### config.mk
export PLATFORM = ihp-sg13g2
export DESIGN_NAME = if_fetch_stage
export DESIGN_NICKNAME = d
export VERILOG_FILES = /design/src/rtl/cpu_pkg.sv /design/src/rtl/if_id_reg.sv /design/src/rtl/if_fetch_stage.sv
export SDC_FILE = /design/constraint.sdc
export NUM_CORES = 1
export LEC_CHECK = 0
export ABC_AREA = 1
export BUFFER_PORTS_ARGS = -buffer_cell sg13g2_buf_4
export CELL_PAD_IN_SITES_DETAIL_PLACEMENT = 0
export CELL_PAD_IN_SITES_GLOBAL_PLACEMENT = 1
export CORE_ASPECT_RATIO = 1.4
export CORE_UTILIZATION = 36
export DETAILED_ROUTE_END_ITERATION = 8
export GPL_ROUTABILITY_DRIVEN = 0
export GPL_TIMING_DRIVEN = 0
export PLACE_DENSITY = 0.74
export SLEW_MARGIN = 25
export SYNTH_ARGS = -nofsm -noshare
export SYNTH_HDL_FRONTEND = slang
export SYNTH_SLANG_ARGS = --single-unit
### constraint.sdc
create_clock -name clk -period 1.95 [get_ports clk]
set_input_delay 0.195 -clock clk [delete_from_list [all_inputs] [get_ports clk]]
set_output_delay 0.195 -clock clk [all_outputs]
set_load 0.02 [all_outputs]
### src/rtl/cpu_pkg.sv
// Shared CPU definitions: PC defaults, the fetch FSM encoding, the NOP
// encoding and a word-alignment helper for instruction addresses.
package cpu_pkg;

    localparam int          INST_W         = 32;
    localparam logic [31:0] RESET_PC_DEF   = 32'h0000_0000;
    localparam logic [31:0] EXC_VECTOR_DEF = 32'h0000_0180;
    localparam logic [31:0] NOP_INST       = 32'h0000_0000;

    typedef enum logic [1:0] {
        IDLE  = 2'd0,
        FETCH = 2'd1,
        HOLD  = 2'd2
    } fetch_state_t;

    // Instruction addresses are always word aligned; drop the byte offset.
    function automatic logic [31:0] word_align(input logic [31:0] addr);
        return addr & 32'hFFFF_FFFC;
    endfunction

endpackage

### src/rtl/if_id_reg.sv
// IF/ID pipeline register with hold, flush and load controls.
// Priority: rst > flush > hold > load. A flushed or invalid slot always
// carries NOP_INST so decode sees a harmless instruction.
module if_id_reg
    import cpu_pkg::*;
(
    input  logic              clk,
    input  logic              rst,
    input  logic              hold,
    input  logic              flush,
    input  logic              load,
    input  logic [31:0]       pc_in,
    input  logic [INST_W-1:0] inst_in,
    input  logic              valid_in,
    output logic [31:0]       id_pc,
    output logic [INST_W-1:0] id_inst,
    output logic              id_valid
);

    // Pipeline register update: reset, squash, or capture a new slot.
    // NOTE: sequential state uses non-blocking assignments so every register samples pre-edge values.
    always_ff @(posedge clk) begin
        if (rst) begin
            id_pc    <= '0;
            id_inst  <= NOP_INST;
            id_valid <= 1'b0;
        end else if (flush) begin
            id_inst  <= NOP_INST;
            id_valid <= 1'b0;
        end else if (load && !hold) begin
            id_pc    <= pc_in;
            id_inst  <= valid_in ? inst_in : NOP_INST;
            id_valid <= valid_in;
        end
    end

endmodule

### src/rtl/if_fetch_stage.sv
// MIPS instruction-fetch stage: owns the PC and fetch FSM, drives the
// instruction memory, and loads the IF/ID register.
// Optional build macro IF_DELAY_SLOT_EN: when defined, the instruction
// fetched alongside a taken branch (the delay slot) is kept valid; when
// undefined, that slot is squashed to a NOP.
module if_fetch_stage
    import cpu_pkg::*;
#(
    parameter logic [31:0] RESET_PC   = RESET_PC_DEF,
    parameter logic [31:0] EXC_VECTOR = EXC_VECTOR_DEF
) (
    input  logic              clk,
    input  logic              rst,
    input  logic              stall_i,
    input  logic              branch_flag_i,
    input  logic [31:0]       branch_target_i,
    input  logic              exc_flag_i,
    output logic              inst_ce_o,
    output logic [31:0]       inst_addr_o,
    input  logic [INST_W-1:0] inst_data_i,
    output logic [31:0]       id_pc_o,
    output logic [INST_W-1:0] id_inst_o,
    output logic              id_valid_o
);

    fetch_state_t state, next_state;
    logic [31:0]  pc, pc_next;
    logic         ifid_load;
    logic         ifid_flush;
    logic         slot_valid;

    // State and PC registers.
    always_ff @(posedge clk) begin
        if (rst) begin
            state <= IDLE;
            pc    <= RESET_PC;
        end else begin
            state <= next_state;
            pc    <= pc_next;
        end
    end

    // Next-state, next-PC and IF/ID controls; exception beats stall beats branch.
    // NOTE: every output gets a default first so no path can infer a latch.
    always_comb begin
        next_state = state;
        pc_next    = pc;
        ifid_load  = 1'b0;
        ifid_flush = 1'b0;
        slot_valid = 1'b1;
        case (state)
            IDLE: begin
                next_state = FETCH;
            end
            FETCH, HOLD: begin
                if (exc_flag_i) begin
                    pc_next    = word_align(EXC_VECTOR);
                    ifid_flush = 1'b1;
                    next_state = FETCH;
                end else if (stall_i) begin
                    next_state = HOLD;
                end else if (state == HOLD) begin
                    // Resume at the held PC; the IF/ID slot is refilled next edge.
                    next_state = FETCH;
                end else begin
                    ifid_load = 1'b1;
                    pc_next   = branch_flag_i ? word_align(branch_target_i) : pc + 32'd4;
`ifdef IF_DELAY_SLOT_EN
                    slot_valid = 1'b1;
`else
                    slot_valid = !branch_flag_i;
`endif
                end
            end
            default: begin
                next_state = IDLE;
            end
        endcase
    end

    assign inst_ce_o   = (state == FETCH);
    assign inst_addr_o = pc;

    if_id_reg u_if_id_reg (
        .clk      (clk),
        .rst      (rst),
        .hold     (stall_i),
        .flush    (ifid_flush),
        .load     (ifid_load),
        .pc_in    (pc),
        .inst_in  (inst_data_i),
        .valid_in (slot_valid),
        .id_pc    (id_pc_o),
        .id_inst  (id_inst_o),
        .id_valid (id_valid_o)
    );

endmodule

### ihp-sg13g2_excerpts/config.mk
# From ihp-sg13g2/config.mk (excerpt)
# A value set with ?= is a default, which the design's own settings replace.
export DONT_USE_CELLS += \
sg13g2_lgcp_1 \
sg13g2_sighold \
sg13g2_slgcp_1 \
sg13g2_dfrbp_2
export IO_PLACER_V ?= Metal2
export IO_PLACER_H ?= Metal3
export MIN_ROUTING_LAYER    ?= Metal2
export MAX_ROUTING_LAYER    ?= Metal5
### ihp-sg13g2_excerpts/tech.lef
# From ihp-sg13g2/lef/sg13g2_tech.lef (excerpt)
LAYER Metal1
  TYPE ROUTING ;
  DIRECTION HORIZONTAL ;
  PITCH 0.42 ;
  WIDTH 0.16 ;
END Metal1
LAYER Metal2
  TYPE ROUTING ;
  DIRECTION VERTICAL ;
  PITCH 0.48 ;
  WIDTH 0.20 ;
END Metal2
LAYER Metal3
  TYPE ROUTING ;
  DIRECTION HORIZONTAL ;
  PITCH 0.42 ;
  WIDTH 0.20 ;
END Metal3
LAYER Metal4
  TYPE ROUTING ;
  DIRECTION VERTICAL ;
  PITCH 0.48 ;
  WIDTH 0.20 ;
END Metal4
LAYER Metal5
  TYPE ROUTING ;
  DIRECTION HORIZONTAL ;
  PITCH 0.42 ;
  WIDTH 0.20 ;
END Metal5
# From ihp-sg13g2/lef/sg13g2_stdcell.lef (excerpt)
SITE CoreSite
  CLASS CORE ;
  SIZE 0.48 BY 3.78 ;
END CoreSite
### ihp-sg13g2_excerpts/setRC.tcl
# From ihp-sg13g2/setRC.tcl (excerpt)
# Resistance in kohm and capacitance in pF, per um of wire. Final timing uses extracted values instead.
set_layer_rc -layer Metal2 -resistance 2.53519E-03 -capacitance 1.69121E-04
set_layer_rc -layer Metal3 -resistance 1.54329E-03 -capacitance 1.82832E-04
set_layer_rc -layer Metal4 -resistance 6.31424E-04 -capacitance 1.66454E-04
set_layer_rc -layer Metal5 -resistance 6.84051E-04 -capacitance 8.57431E-05
set_wire_rc -signal -resistance 2.07259E-03 -capacitance 1.73072E-04
set_wire_rc -clock -resistance 2.48603E-03 -capacitance 1.44812E-04
### ihp-sg13g2_excerpts/cells.lib
/* Excerpt of the cell library that the flow read, with its values unchanged. Cells: for some kinds
   of gate, the type with the most total area after synthesis. It also covers part of the worst
   setup path after layout. Delay tables are given for some arcs of that path, cut to the rows and
   columns near its slews and loads. Further tables are examples, with their first few index points
   only. Other cells, attributes and tables are omitted. */
/* ihp-sg13g2/lib/sg13g2_stdcell_typ_1p20V_25C.lib */
library (sg13g2_stdcell_typ_1p20V_25C) {
  delay_model : table_lookup;
  capacitive_load_unit (1,pf);
  leakage_power_unit : "1pW";
  time_unit : "1ns";
  voltage_unit : "1V";
  input_threshold_pct_fall : 50;
  input_threshold_pct_rise : 50;
  nom_temperature : 25;
  nom_voltage : 1.2;
  output_threshold_pct_fall : 50;
  output_threshold_pct_rise : 50;
  slew_lower_threshold_pct_fall : 20;
  slew_lower_threshold_pct_rise : 20;
  slew_upper_threshold_pct_fall : 80;
  slew_upper_threshold_pct_rise : 80;
  operating_conditions (sg13g2_stdcell_typ_1p20V_25C) {
    process : 1;
    temperature : 25;
    voltage : 1.2;
  }
  power_lut_template (POWER_7x7ds1) {
    variable_1 : input_transition_time;
    variable_2 : total_output_net_capacitance;
  }
  lu_table_template (TIMING_DELAY_7x7ds1) {
    variable_1 : input_net_transition;
    variable_2 : total_output_net_capacitance;
  }
  power_lut_template (passive_POWER_7x1ds1) {
    variable_1 : input_transition_time;
  }
  cell (sg13g2_a21oi_1) {
    area : 9.072;
    cell_leakage_power : 114.477;
    pin (Y) {
      direction : "output";
      function : "!((A1*A2)+B1)";
      max_capacitance : 0.3;
      timing () {
        related_pin : "A1";
        timing_sense : negative_unate;
        timing_type : combinational;
        cell_rise (TIMING_DELAY_7x7ds1) {
          index_1 ("0.0186, 0.0966");
          index_2 ("0.001, 0.0234, 0.039");
          values ( \
            "0.0469102, 0.178703, 0.268736", \
            "0.0726478, 0.211162, 0.301619" \
          );
        }
      }
    }
    pin (A1) {
      direction : "input";
      capacitance : 0.00301392;
    }
    pin (A2) {
      direction : "input";
      capacitance : 0.00304949;
    }
    pin (B1) {
      direction : "input";
      capacitance : 0.00287829;
    }
  }
  cell (sg13g2_buf_1) {
    area : 7.2576;
    pin (X) {
      direction : "output";
      function : "A";
      max_capacitance : 0.3;
      timing () {
        related_pin : "A";
        timing_sense : positive_unate;
        timing_type : combinational;
        cell_fall (TIMING_DELAY_7x7ds1) {
          index_1 ("0.0186, 0.0966, 0.174");
          index_2 ("0.001, 0.0234");
          values ( \
            "0.0526983, 0.107891", \
            "0.0854813, 0.142136", \
            "0.105421, 0.163464" \
          );
        }
      }
    }
    pin (A) {
      direction : "input";
      capacitance : 0.00226339;
    }
  }
  cell (sg13g2_dfrbpq_1) {
    area : 48.9888;
    cell_leakage_power : 510.516;
    pin (Q) {
      direction : "output";
      function : "IQ";
      max_capacitance : 0.3;
    }
    pin (CLK) {
      direction : "input";
      capacitance : 0.00276968;
      internal_power () {
        rise_power (passive_POWER_7x1ds1) {
          index_1 ("0.0186, 0.0966");
          values ( \
            "0.0110468, 0.0106605" \
          );
        }
      }
    }
    pin (D) {
      direction : "input";
      capacitance : 0.00141962;
    }
    pin (RESET_B) {
      direction : "input";
      capacitance : 0.00508666;
    }
    ff (IQ,IQN) {
      clear : "RESET_B'";
      clocked_on : "CLK";
      next_state : "D";
    }
  }
  cell (sg13g2_dfrbpq_2) {
    area : 50.8032;
    pin (Q) {
      direction : "output";
      function : "IQ";
      max_capacitance : 0.6;
      timing () {
        related_pin : "CLK";
        timing_sense : non_unate;
        timing_type : rising_edge;
        cell_rise (TIMING_DELAY_7x7ds1) {
          index_1 ("0.0186, 0.0966");
          index_2 ("0.001, 0.0468, 0.078");
          values ( \
            "0.167479, 0.239245, 0.282804", \
            "0.205028, 0.276785, 0.320311" \
          );
        }
      }
    }
    pin (CLK) {
      direction : "input";
      capacitance : 0.00277906;
    }
    pin (D) {
      direction : "input";
      capacitance : 0.00142328;
    }
    pin (RESET_B) {
      direction : "input";
      capacitance : 0.00513072;
    }
    ff (IQ,IQN) {
      clear : "RESET_B'";
      clocked_on : "CLK";
      next_state : "D";
    }
  }
  cell (sg13g2_inv_2) {
    area : 7.2576;
    pin (Y) {
      direction : "output";
      function : "!(A)";
      max_capacitance : 0.6;
      timing () {
        related_pin : "A";
        timing_sense : negative_unate;
        timing_type : combinational;
        cell_fall (TIMING_DELAY_7x7ds1) {
          index_1 ("0.0186, 0.0966, 0.174");
          index_2 ("0.001, 0.0468");
          values ( \
            "0.0173028, 0.0716669", \
            "0.0342181, 0.117249", \
            "0.0429622, 0.15119" \
          );
        }
      }
    }
    pin (A) {
      direction : "input";
      capacitance : 0.00567488;
    }
  }
  cell (sg13g2_nand3_1) {
    area : 9.072;
    pin (Y) {
      direction : "output";
      function : "!(A*B*C)";
      max_capacitance : 0.3;
      timing () {
        related_pin : "B";
        timing_sense : negative_unate;
        timing_type : combinational;
        cell_rise (TIMING_DELAY_7x7ds1) {
          index_1 ("0.0186, 0.0966");
          index_2 ("0.001, 0.0234, 0.039");
          values ( \
            "0.0295372, 0.0930953, 0.136422", \
            "0.057047, 0.136423, 0.18092" \
          );
        }
      }
    }
    pin (A) {
      direction : "input";
      capacitance : 0.00287977;
    }
    pin (B) {
      direction : "input";
      capacitance : 0.00300949;
    }
    pin (C) {
      direction : "input";
      capacitance : 0.00297917;
    }
  }
  cell (sg13g2_nor2_1) {
    area : 7.2576;
    cell_leakage_power : 82.9235;
    pin (Y) {
      direction : "output";
      function : "!(A+B)";
      max_capacitance : 0.3;
    }
    pin (A) {
      direction : "input";
      capacitance : 0.00304068;
    }
    pin (B) {
      direction : "input";
      capacitance : 0.00291906;
    }
  }
  cell (sg13g2_nor3_2) {
    area : 16.3296;
    pin (Y) {
      direction : "output";
      function : "!(A+B+C)";
      max_capacitance : 0.6;
      timing () {
        related_pin : "B";
        timing_sense : negative_unate;
        timing_type : combinational;
        cell_rise (TIMING_DELAY_7x7ds1) {
          index_1 ("0.0186, 0.0966, 0.174");
          index_2 ("0.001, 0.0468");
          values ( \
            "0.0646975, 0.269395", \
            "0.0892436, 0.298488", \
            "0.103805, 0.324675" \
          );
        }
      }
    }
    pin (A) {
      direction : "input";
      capacitance : 0.00575969;
    }
    pin (B) {
      direction : "input";
      capacitance : 0.0057518;
    }
    pin (C) {
      direction : "input";
      capacitance : 0.00557185;
    }
  }
  cell (sg13g2_o21ai_1) {
    area : 9.072;
    cell_leakage_power : 126.64;
    pin (Y) {
      direction : "output";
      function : "!((A1+A2)*B1)";
      max_capacitance : 0.3;
      internal_power () {
        related_pin : "B1";
        rise_power (POWER_7x7ds1) {
          index_1 ("0.0186, 0.0966");
          index_2 ("0.001, 0.0234, 0.039");
          values ( \
            "0.00172614, 0.00224959, 0.00224182", \
            "0.00156982, 0.00200902, 0.00204874" \
          );
        }
      }
    }
    pin (A1) {
      direction : "input";
      capacitance : 0.00337155;
    }
    pin (A2) {
      direction : "input";
      capacitance : 0.0033406;
    }
    pin (B1) {
      direction : "input";
      capacitance : 0.00320963;
    }
  }
}
Word level (Yosys, flattened, before mapping) --
Cells that the tools add are included.
Storage, ports and cells: flip-flop bits (word level) 99, latch bits 0, RAM bits 0, bits in read-only memories 0, bits of input ports 69, output and inout port bits 98, memories 0
Operators by class: add/sub/neg operators 1, $mul 0, div/mod/pow operators 0, order comparisons 0, equality and inequality tests 5, shift operators 0, mux-type cells 19, bitwise logic cells 1, reductions and logical operators 8
Operators with widths (count):
- $mux 32 | 5
- $add 32x3->32 const B | 1
- $mux 1 | 10
- $mux 2 | 3
- $ne 4x4->1 const B | 1
- $pmux 2 s2 | 1
- $reduce_or 2->1 | 2
- $reduce_and 3->1 | 1
- $eq 2x1->1 const B | 1
- $eq 2x2->1 const B | 1
- $logic_not 1->1 | 2
- $logic_not 2->1 | 1
- $ne 2x1->1 const B | 1
- $ne 2x2->1 const B | 1
- $reduce_and 2->1 | 1
- $logic_and 1x1->1 | 1
- $not 1->1 | 1

Depth between registers and ports, before layout --
word-level depth 7, mapped depth 16

By module --
Synthesis repeated with hierarchy kept, for this count alone.
Unflattened totals: cell total of the unflattened synthesis 637, area, all modules 9259.9 µm²
Modules (own cells, without submodules):
- if_id_reg | times used 1, cells an instance 390, area each 5818.8 µm²
- if_fetch_stage | times used 1, cells an instance 247, area each 3441.1 µm²

Worst setup path after synthesis --
OpenSTA, ideal clock, no wires.
path kind reg2reg, from reg pc[2], in the netlist inst_addr_o[2], to reg pc[26], in the netlist inst_addr_o[26], library setup time 0.125 ns, arrival time 2.100 ns, required time 1.825 ns, slack -0.275 ns, stages on the path, launching flop included 17, cell sequence dfrbpq_1 -> nand2_2 -> nor3_2 -> nand4_1 -> nor3_2 -> nand4_1 -> nor3_2 -> nand4_1 -> nor3_2 -> nand3_1 -> nor2_2 -> nand2_2 -> nor2_2 -> nor2_1 -> o21ai_1 -> nand2b_2 -> a21oi_2
Between the ends: word-level cells in the longest chain between the ends 5
Ends and longest elaborated chain:
- start, declared | line if_fetch_stage.sv:27 | logic [31:0] pc, pc_next;
- start signal, assigned | line if_fetch_stage.sv:39 | pc <= pc_next;
- $add 32x3->32 | line if_fetch_stage.sv:67 | pc_next = branch_flag_i ? word_align(branch_target_i) : pc + 32'd4;
- $mux 32 | line if_fetch_stage.sv:67
- $mux 32 | line if_fetch_stage.sv:62 | end else if (state == HOLD) begin
- $mux 32 | line if_fetch_stage.sv:60 | end else if (stall_i) begin
- $mux 32 | line if_fetch_stage.sv:56 | if (exc_flag_i) begin
Every way passes these cells. The select of a mux whose other input is x is not followed. A chain may end at the register's enable or synchronous reset.

Worst setup path after layout --
from reg pc[4], in the netlist inst_addr_o[4], to reg pc[31], in the netlist inst_addr_o[31]
Same word-level chain as after synthesis.

The excerpt's cells in the synthesized netlist --
Cells by type:
- dfrbpq_1 | count 95, total area 4653.9 µm²
- o21ai_1 | count 65, total area 589.7 µm²
- a21oi_1 | count 64, total area 580.6 µm²
- nor2_1 | count 62, total area 450.0 µm²
- buf_1 | count 40, total area 290.3 µm²
- nand3_1 | count 26, total area 235.9 µm²
- nor3_2 | count 5, total area 81.6 µm²
- inv_2 | count 1, total area 7.3 µm²
- types not in the excerpt (19) | count 180, total area 1479.4 µm²
- all cells | count 538, total area 8368.7 µm²

Worst setup path after layout, arc by arc --
Extracted parasitics: loads include the wires, and delays are computed at the effective capacitance, not at the whole load.
Launch: path kind reg2reg, launch clock arrival 0.2957 ns
Arcs:
- dfrbpq_2 | arc CLK to Q, edges rise to rise, wire delay to the input 0.0000 ns, input slew 0.0287 ns, load 0.0110 pF, arc delay 0.1880 ns
- inv_2 | arc A to Y, edges rise to fall, wire delay to the input 0.0002 ns, input slew 0.0364 ns, load 0.0184 pF, arc delay 0.0442 ns
- nor3_2 | arc A to Y, edges fall to rise, wire delay to the input 0.0002 ns, input slew 0.0361 ns, load 0.0091 pF, arc delay 0.1117 ns
- nand4_1 | arc A to Y, edges rise to fall, wire delay to the input 0.0001 ns, input slew 0.0929 ns, load 0.0119 pF, arc delay 0.1722 ns
- nor3_2 | arc B to Y, edges fall to rise, wire delay to the input 0.0002 ns, input slew 0.1686 ns, load 0.0093 pF, arc delay 0.1427 ns
- nand4_1 | arc A to Y, edges rise to fall, wire delay to the input 0.0001 ns, input slew 0.1061 ns, load 0.0135 pF, arc delay 0.1902 ns
- nor3_2 | arc A to Y, edges fall to rise, wire delay to the input 0.0002 ns, input slew 0.1825 ns, load 0.0097 pF, arc delay 0.1518 ns
- nand4_1 | arc A to Y, edges rise to fall, wire delay to the input 0.0001 ns, input slew 0.1036 ns, load 0.0032 pF, arc delay 0.1029 ns
- buf_2 | arc A to X, edges fall to fall, wire delay to the input 0.0000 ns, input slew 0.0838 ns, load 0.0169 pF, arc delay 0.1130 ns
- nor3_2 | arc B to Y, edges fall to rise, wire delay to the input 0.0004 ns, input slew 0.0393 ns, load 0.0158 pF, arc delay 0.1377 ns
- nand4_1 | arc A to Y, edges rise to fall, wire delay to the input 0.0002 ns, input slew 0.1323 ns, load 0.0106 pF, arc delay 0.1749 ns
- buf_1 | arc A to X, edges fall to fall, wire delay to the input 0.0002 ns, input slew 0.1582 ns, load 0.0091 pF, arc delay 0.1223 ns
- nor3_2 | arc C to Y, edges fall to rise, wire delay to the input 0.0001 ns, input slew 0.0408 ns, load 0.0189 pF, arc delay 0.1344 ns
- nand3_1 | arc B to Y, edges rise to fall, wire delay to the input 0.0003 ns, input slew 0.1519 ns, load 0.0052 pF, arc delay 0.1204 ns
- nand3_1 | arc B to Y, edges fall to rise, wire delay to the input 0.0000 ns, input slew 0.0798 ns, load 0.0034 pF, arc delay 0.0593 ns
- nand2_1 | arc A to Y, edges rise to fall, wire delay to the input 0.0000 ns, input slew 0.0425 ns, load 0.0043 pF, arc delay 0.0518 ns
- a21oi_1 | arc A1 to Y, edges fall to rise, wire delay to the input 0.0000 ns, input slew 0.0397 ns, load 0.0021 pF, arc delay 0.0605 ns
At the end point: arrival time 2.3758 ns, required time 2.1227 ns, slack -0.2531 ns

==> flow_summary.json <==
{
  "setup_viol": 11,
  "cap_violations": 0,
  "seqPwrFrac": 0.540,
  "synth.distinct_cells": 27,
  "clockBufferDepth": 2,
  "first_iter_violations": 274,
  "hold_class": "primary input to flip-flop",
  "drt-total-wl_um": 24000,
  "fin_area_um2": 12800,
  "postLayoutCoreUtil": 0.563,
  "min_from": "exc_flag_i",
  "min_path_cells": 2,
  "route.metal3.wl_um": 10400,
  "cp-start-kind": "flip-flop",
  "min_period_ns": 2.20,
  "cts_made_buffers": 17,
  "yosysTopAreaCell": "dfrbpq_1",
  "finalPower_mw": 5.09,
  "clk_latency_ns": 0.30,
  "synth_simple_gate_area_frac": 0.187,
  "wire_per_inst_um": 26.8,
  "slew_viol_final": 0,
  "io_pins": 167,
  "path_clk_slew_ns": 0.03,
  "failed_checks": "max-fanout violations, negative setup slack",
  "p_leak_nw": 709,
  "wl_metal4_um": 651,
  "routed_via_density": 5.21,
  "dieArea_um2": 35300,
  "tap_cells": 0,
  "relSlewSlack": 0.890,
  "outcome": "finished, violations left",
  "synth_flop_cell": "dfrbpq_1",
  "wl_metal2_um": 13000,
  "synthCells": 538,
  "period_share": 1.13,
  "cts_tree": "done",
  "synth_top_area_frac": 0.556,
  "synth_most_common_cell": "dfrbpq_1",
  "vias": 4672,
  "drive_gt1_frac": 0.235,
  "synthTopCellsByArea": "dfrbpq_1 (56%), o21ai_1 (7.0%), a21oi_1 (6.9%)",
  "nets": 952,
  "powerDensity_nw_per_um2": 397,
  "die_x_um": 164,
  "fillers": 1273,
  "worstPathArrival_ns": 2.38,
  "place.port_buffers": 158,
  "ant_nets": 0,
  "pwr-share-clk": 0.379,
  "skew_ns": 0.00447,
  "antenna_found_initial": 0,
  "crit_path_end_kind": "flip-flop",
  "hold_viol_final": 0,
  "area_growth_syn_to_layout_pct": 53.0,
  "timing.rr.end": "inst_addr_o[31]",
  "grtUsageTotal": 0.0937,
  "power_frac_comb": 0.081,
  "gr-total-overflow": 0,
  "reg2reg_slack_ns": -0.25,
  "syn_avg_cell_area_um2": 15.6,
  "synth.area.mux_share": 0,
  "internal-power_mw": 4.21,
  "sw_frac_of_total": 0.172,
  "drtPass1Iterations": 4,
  "initial_core_util": 0.368,
  "dpl-instance-area_um2": 11600,
  "synth_xor_area_frac": 0.00173,
  "synth-warning-count": 1,
  "die_h_um": 215,
  "setup_ws_ns": -0.253,
  "synthTopCellsByCount": "dfrbpq_1 (95), o21ai_1 (65), a21oi_1 (64)",
  "post-route-drc-count": 0,
  "synth_comb_area_leader": "compound AO/OA/AOI/OAI gates",
  "cts_sinks": 95,
  "worstRegToRegCells": 16,
  "cts-root-buf": "buf_8",
  "htreeDepth": 4,
  "synth_seq_cells": 95,
  "grt_pass1_wl_um": 35700,
  "rsz0062_at_grt": "true",
  "hold_end": "state[1]",
  "syn_area_um2": 8370,
  "tightestPinTransition_ns": 0.276,
  "cts_hold_buf": 0,
  "ys_seq_area_frac": 0.556,
  "grt_max_degree": 17,
  "p_sw_uw": 877,
  "cp.required_ns": 2.12,
  "synth-compound-area-share": 0.187,
  "fmax_mhz": 454,
  "core-area_um2": 22800,
  "dp_hpwl_um": 19300,
  "critPathKind": "flip-flop to flip-flop",
  "r2r_start": "inst_addr_o[4]",
  "diodes": 0,
  "dr.max_layer_used": "Metal4",
  "drv_fanout": 1,
  "row_count": 47,
  "ir_drop_uv": 4040,
  "grt_pass1_vias": 4741,
  "worstPathMaxFanout": 4
}
-- how the worst max path moves through the flow --
stage / slack (ns) / cells after the start / endpoint / startpoint
6_report: -0.25 / 16 / inst_addr_o[31] / inst_addr_o[4]
5_1_grt: -0.49 / 16 / inst_addr_o[31] / inst_addr_o[2]
4_1_cts: -0.35 / 17 / inst_addr_o[31] / inst_addr_o[2]
3_5_place_dp: -0.83 / 14 / inst_addr_o[28] / inst_addr_o[3]
3_3_place_gp: -0.78 / 14 / inst_addr_o[28] / inst_addr_o[3]
2_1_floorplan: -0.27 / 16 / inst_addr_o[26] / inst_addr_o[3]
-- what timing repair did --
| item | 4_1_cts | 5_1_grt |
|---|---|---|
| pin swaps | 24 | 32 |
| setup buffers | 42 | 14 |
| gates cloned | 0 | 0 |
| setup endpoints to repair | 15 | 19 |
| gates resized for setup | 8 | 11 |
-- per-layer routing --
layer   GRT usage  up-vias
Metal4    0.00168        0
Metal3      0.142       86
Metal1          -     2491
Metal5          0        -
Metal2      0.242     2095
-- through the flow --
step                hold slack, ns  worst slack [ns]  instances  TNS (ns)
floorplan                    0.256            -0.274        635     -1.75
global placement             0.278            -0.776        793     -7.64
detailed placement           0.282            -0.831        827     -8.04
CTS                         0.0287            -0.353        895     -3.56
global route                0.0213            -0.489        896     -4.64
finish                      0.0486            -0.253        896     -2.09
-- area by class of cell --
| type | instances | area [um2] | share of cell area |
|---|---|---|---|
| sequential | 95 | 4660 | 0.364 |
| tie | 99 | 719 | 0.0561 |
| inverter | 48 | 270 | 0.0211 |
| timing repair buffer | 229 | 2830 | 0.221 |
| clock inverter | 1 | 5.44 | 0.000425 |
| clock buffer | 31 | 851 | 0.0664 |
| buffer | 40 | 290 | 0.0227 |
| multi-input combinational | 353 | 3180 | 0.248 |
-- worst max-delay path: stages, from the launching register on --
cell	delay [ns]
dfrbpq_2	0.19
inv_2	0.04
nor3_2	0.11
nand4_1	0.17
nor3_2	0.14
nand4_1	0.19
nor3_2	0.15
nand4_1	0.10
buf_2	0.11
nor3_2	0.14
nand4_1	0.17
buf_1	0.12
nor3_2	0.13
nand3_1	0.12
nand3_1	0.06
nand2_1	0.05
a21oi_1	0.06
-- power groups by stage --
stage / combinational [mW] / sequential, mW / clock, mW
finish: 0.412 / 2.75 / 1.93
global route: 0.452 / 2.75 / 2.04
CTS: 0.409 / 2.75 / 1.97
detailed placement: 0.403 / 2.77 / 0
global placement: 0.378 / 2.77 / 0
floorplan: 0.153 / 2.80 / 0
-- placed cells by master, fill, tap and decap left out, drive strengths merged --
| cell | netlist | final |
|---|---|---|
| nor3 | 7 | 7 |
| nand3 | 26 | 26 |
| and2 | 1 | 1 |
| nor2 | 65 | 65 |
| buf | 40 | 300 |
| nand4 | 4 | 4 |
| o21ai | 65 | 65 |
| inv | 48 | 49 |
| a21o | 1 | 1 |
| nand2b | 27 | 27 |
| a22oi | 30 | 30 |
| tiehi | 1 | 95 |
| nor4 | 1 | 1 |
| a21oi | 66 | 66 |
| xnor2 | 1 | 1 |
| a221oi | 2 | 2 |
| nor2b | 2 | 2 |
| tielo | 1 | 4 |
| nand2 | 55 | 55 |
| dfrbpq | 95 | 95 |
-- state kept, by name, indices dropped and copies added, names as in the netlist --
register and flops:
inst_addr_o 30, u_if_id_reg.id_pc 30, u_if_id_reg.id_inst 32, u_if_id_reg.id_valid 1, state 2
-- kinds of logic (layout without fill, tap and decap cells) --
family | after synthesis | in the layout
AOI/OAI and AO/OA | 164 | 164
xor gates and xnor gates | 1 | 1
buffers and inverters | 88 | 349
DFF | 95 | 95
other | 2 | 99
and+or+nand+nor | 188 | 188
No activity file was read; power rests on OpenSTA's default activity.
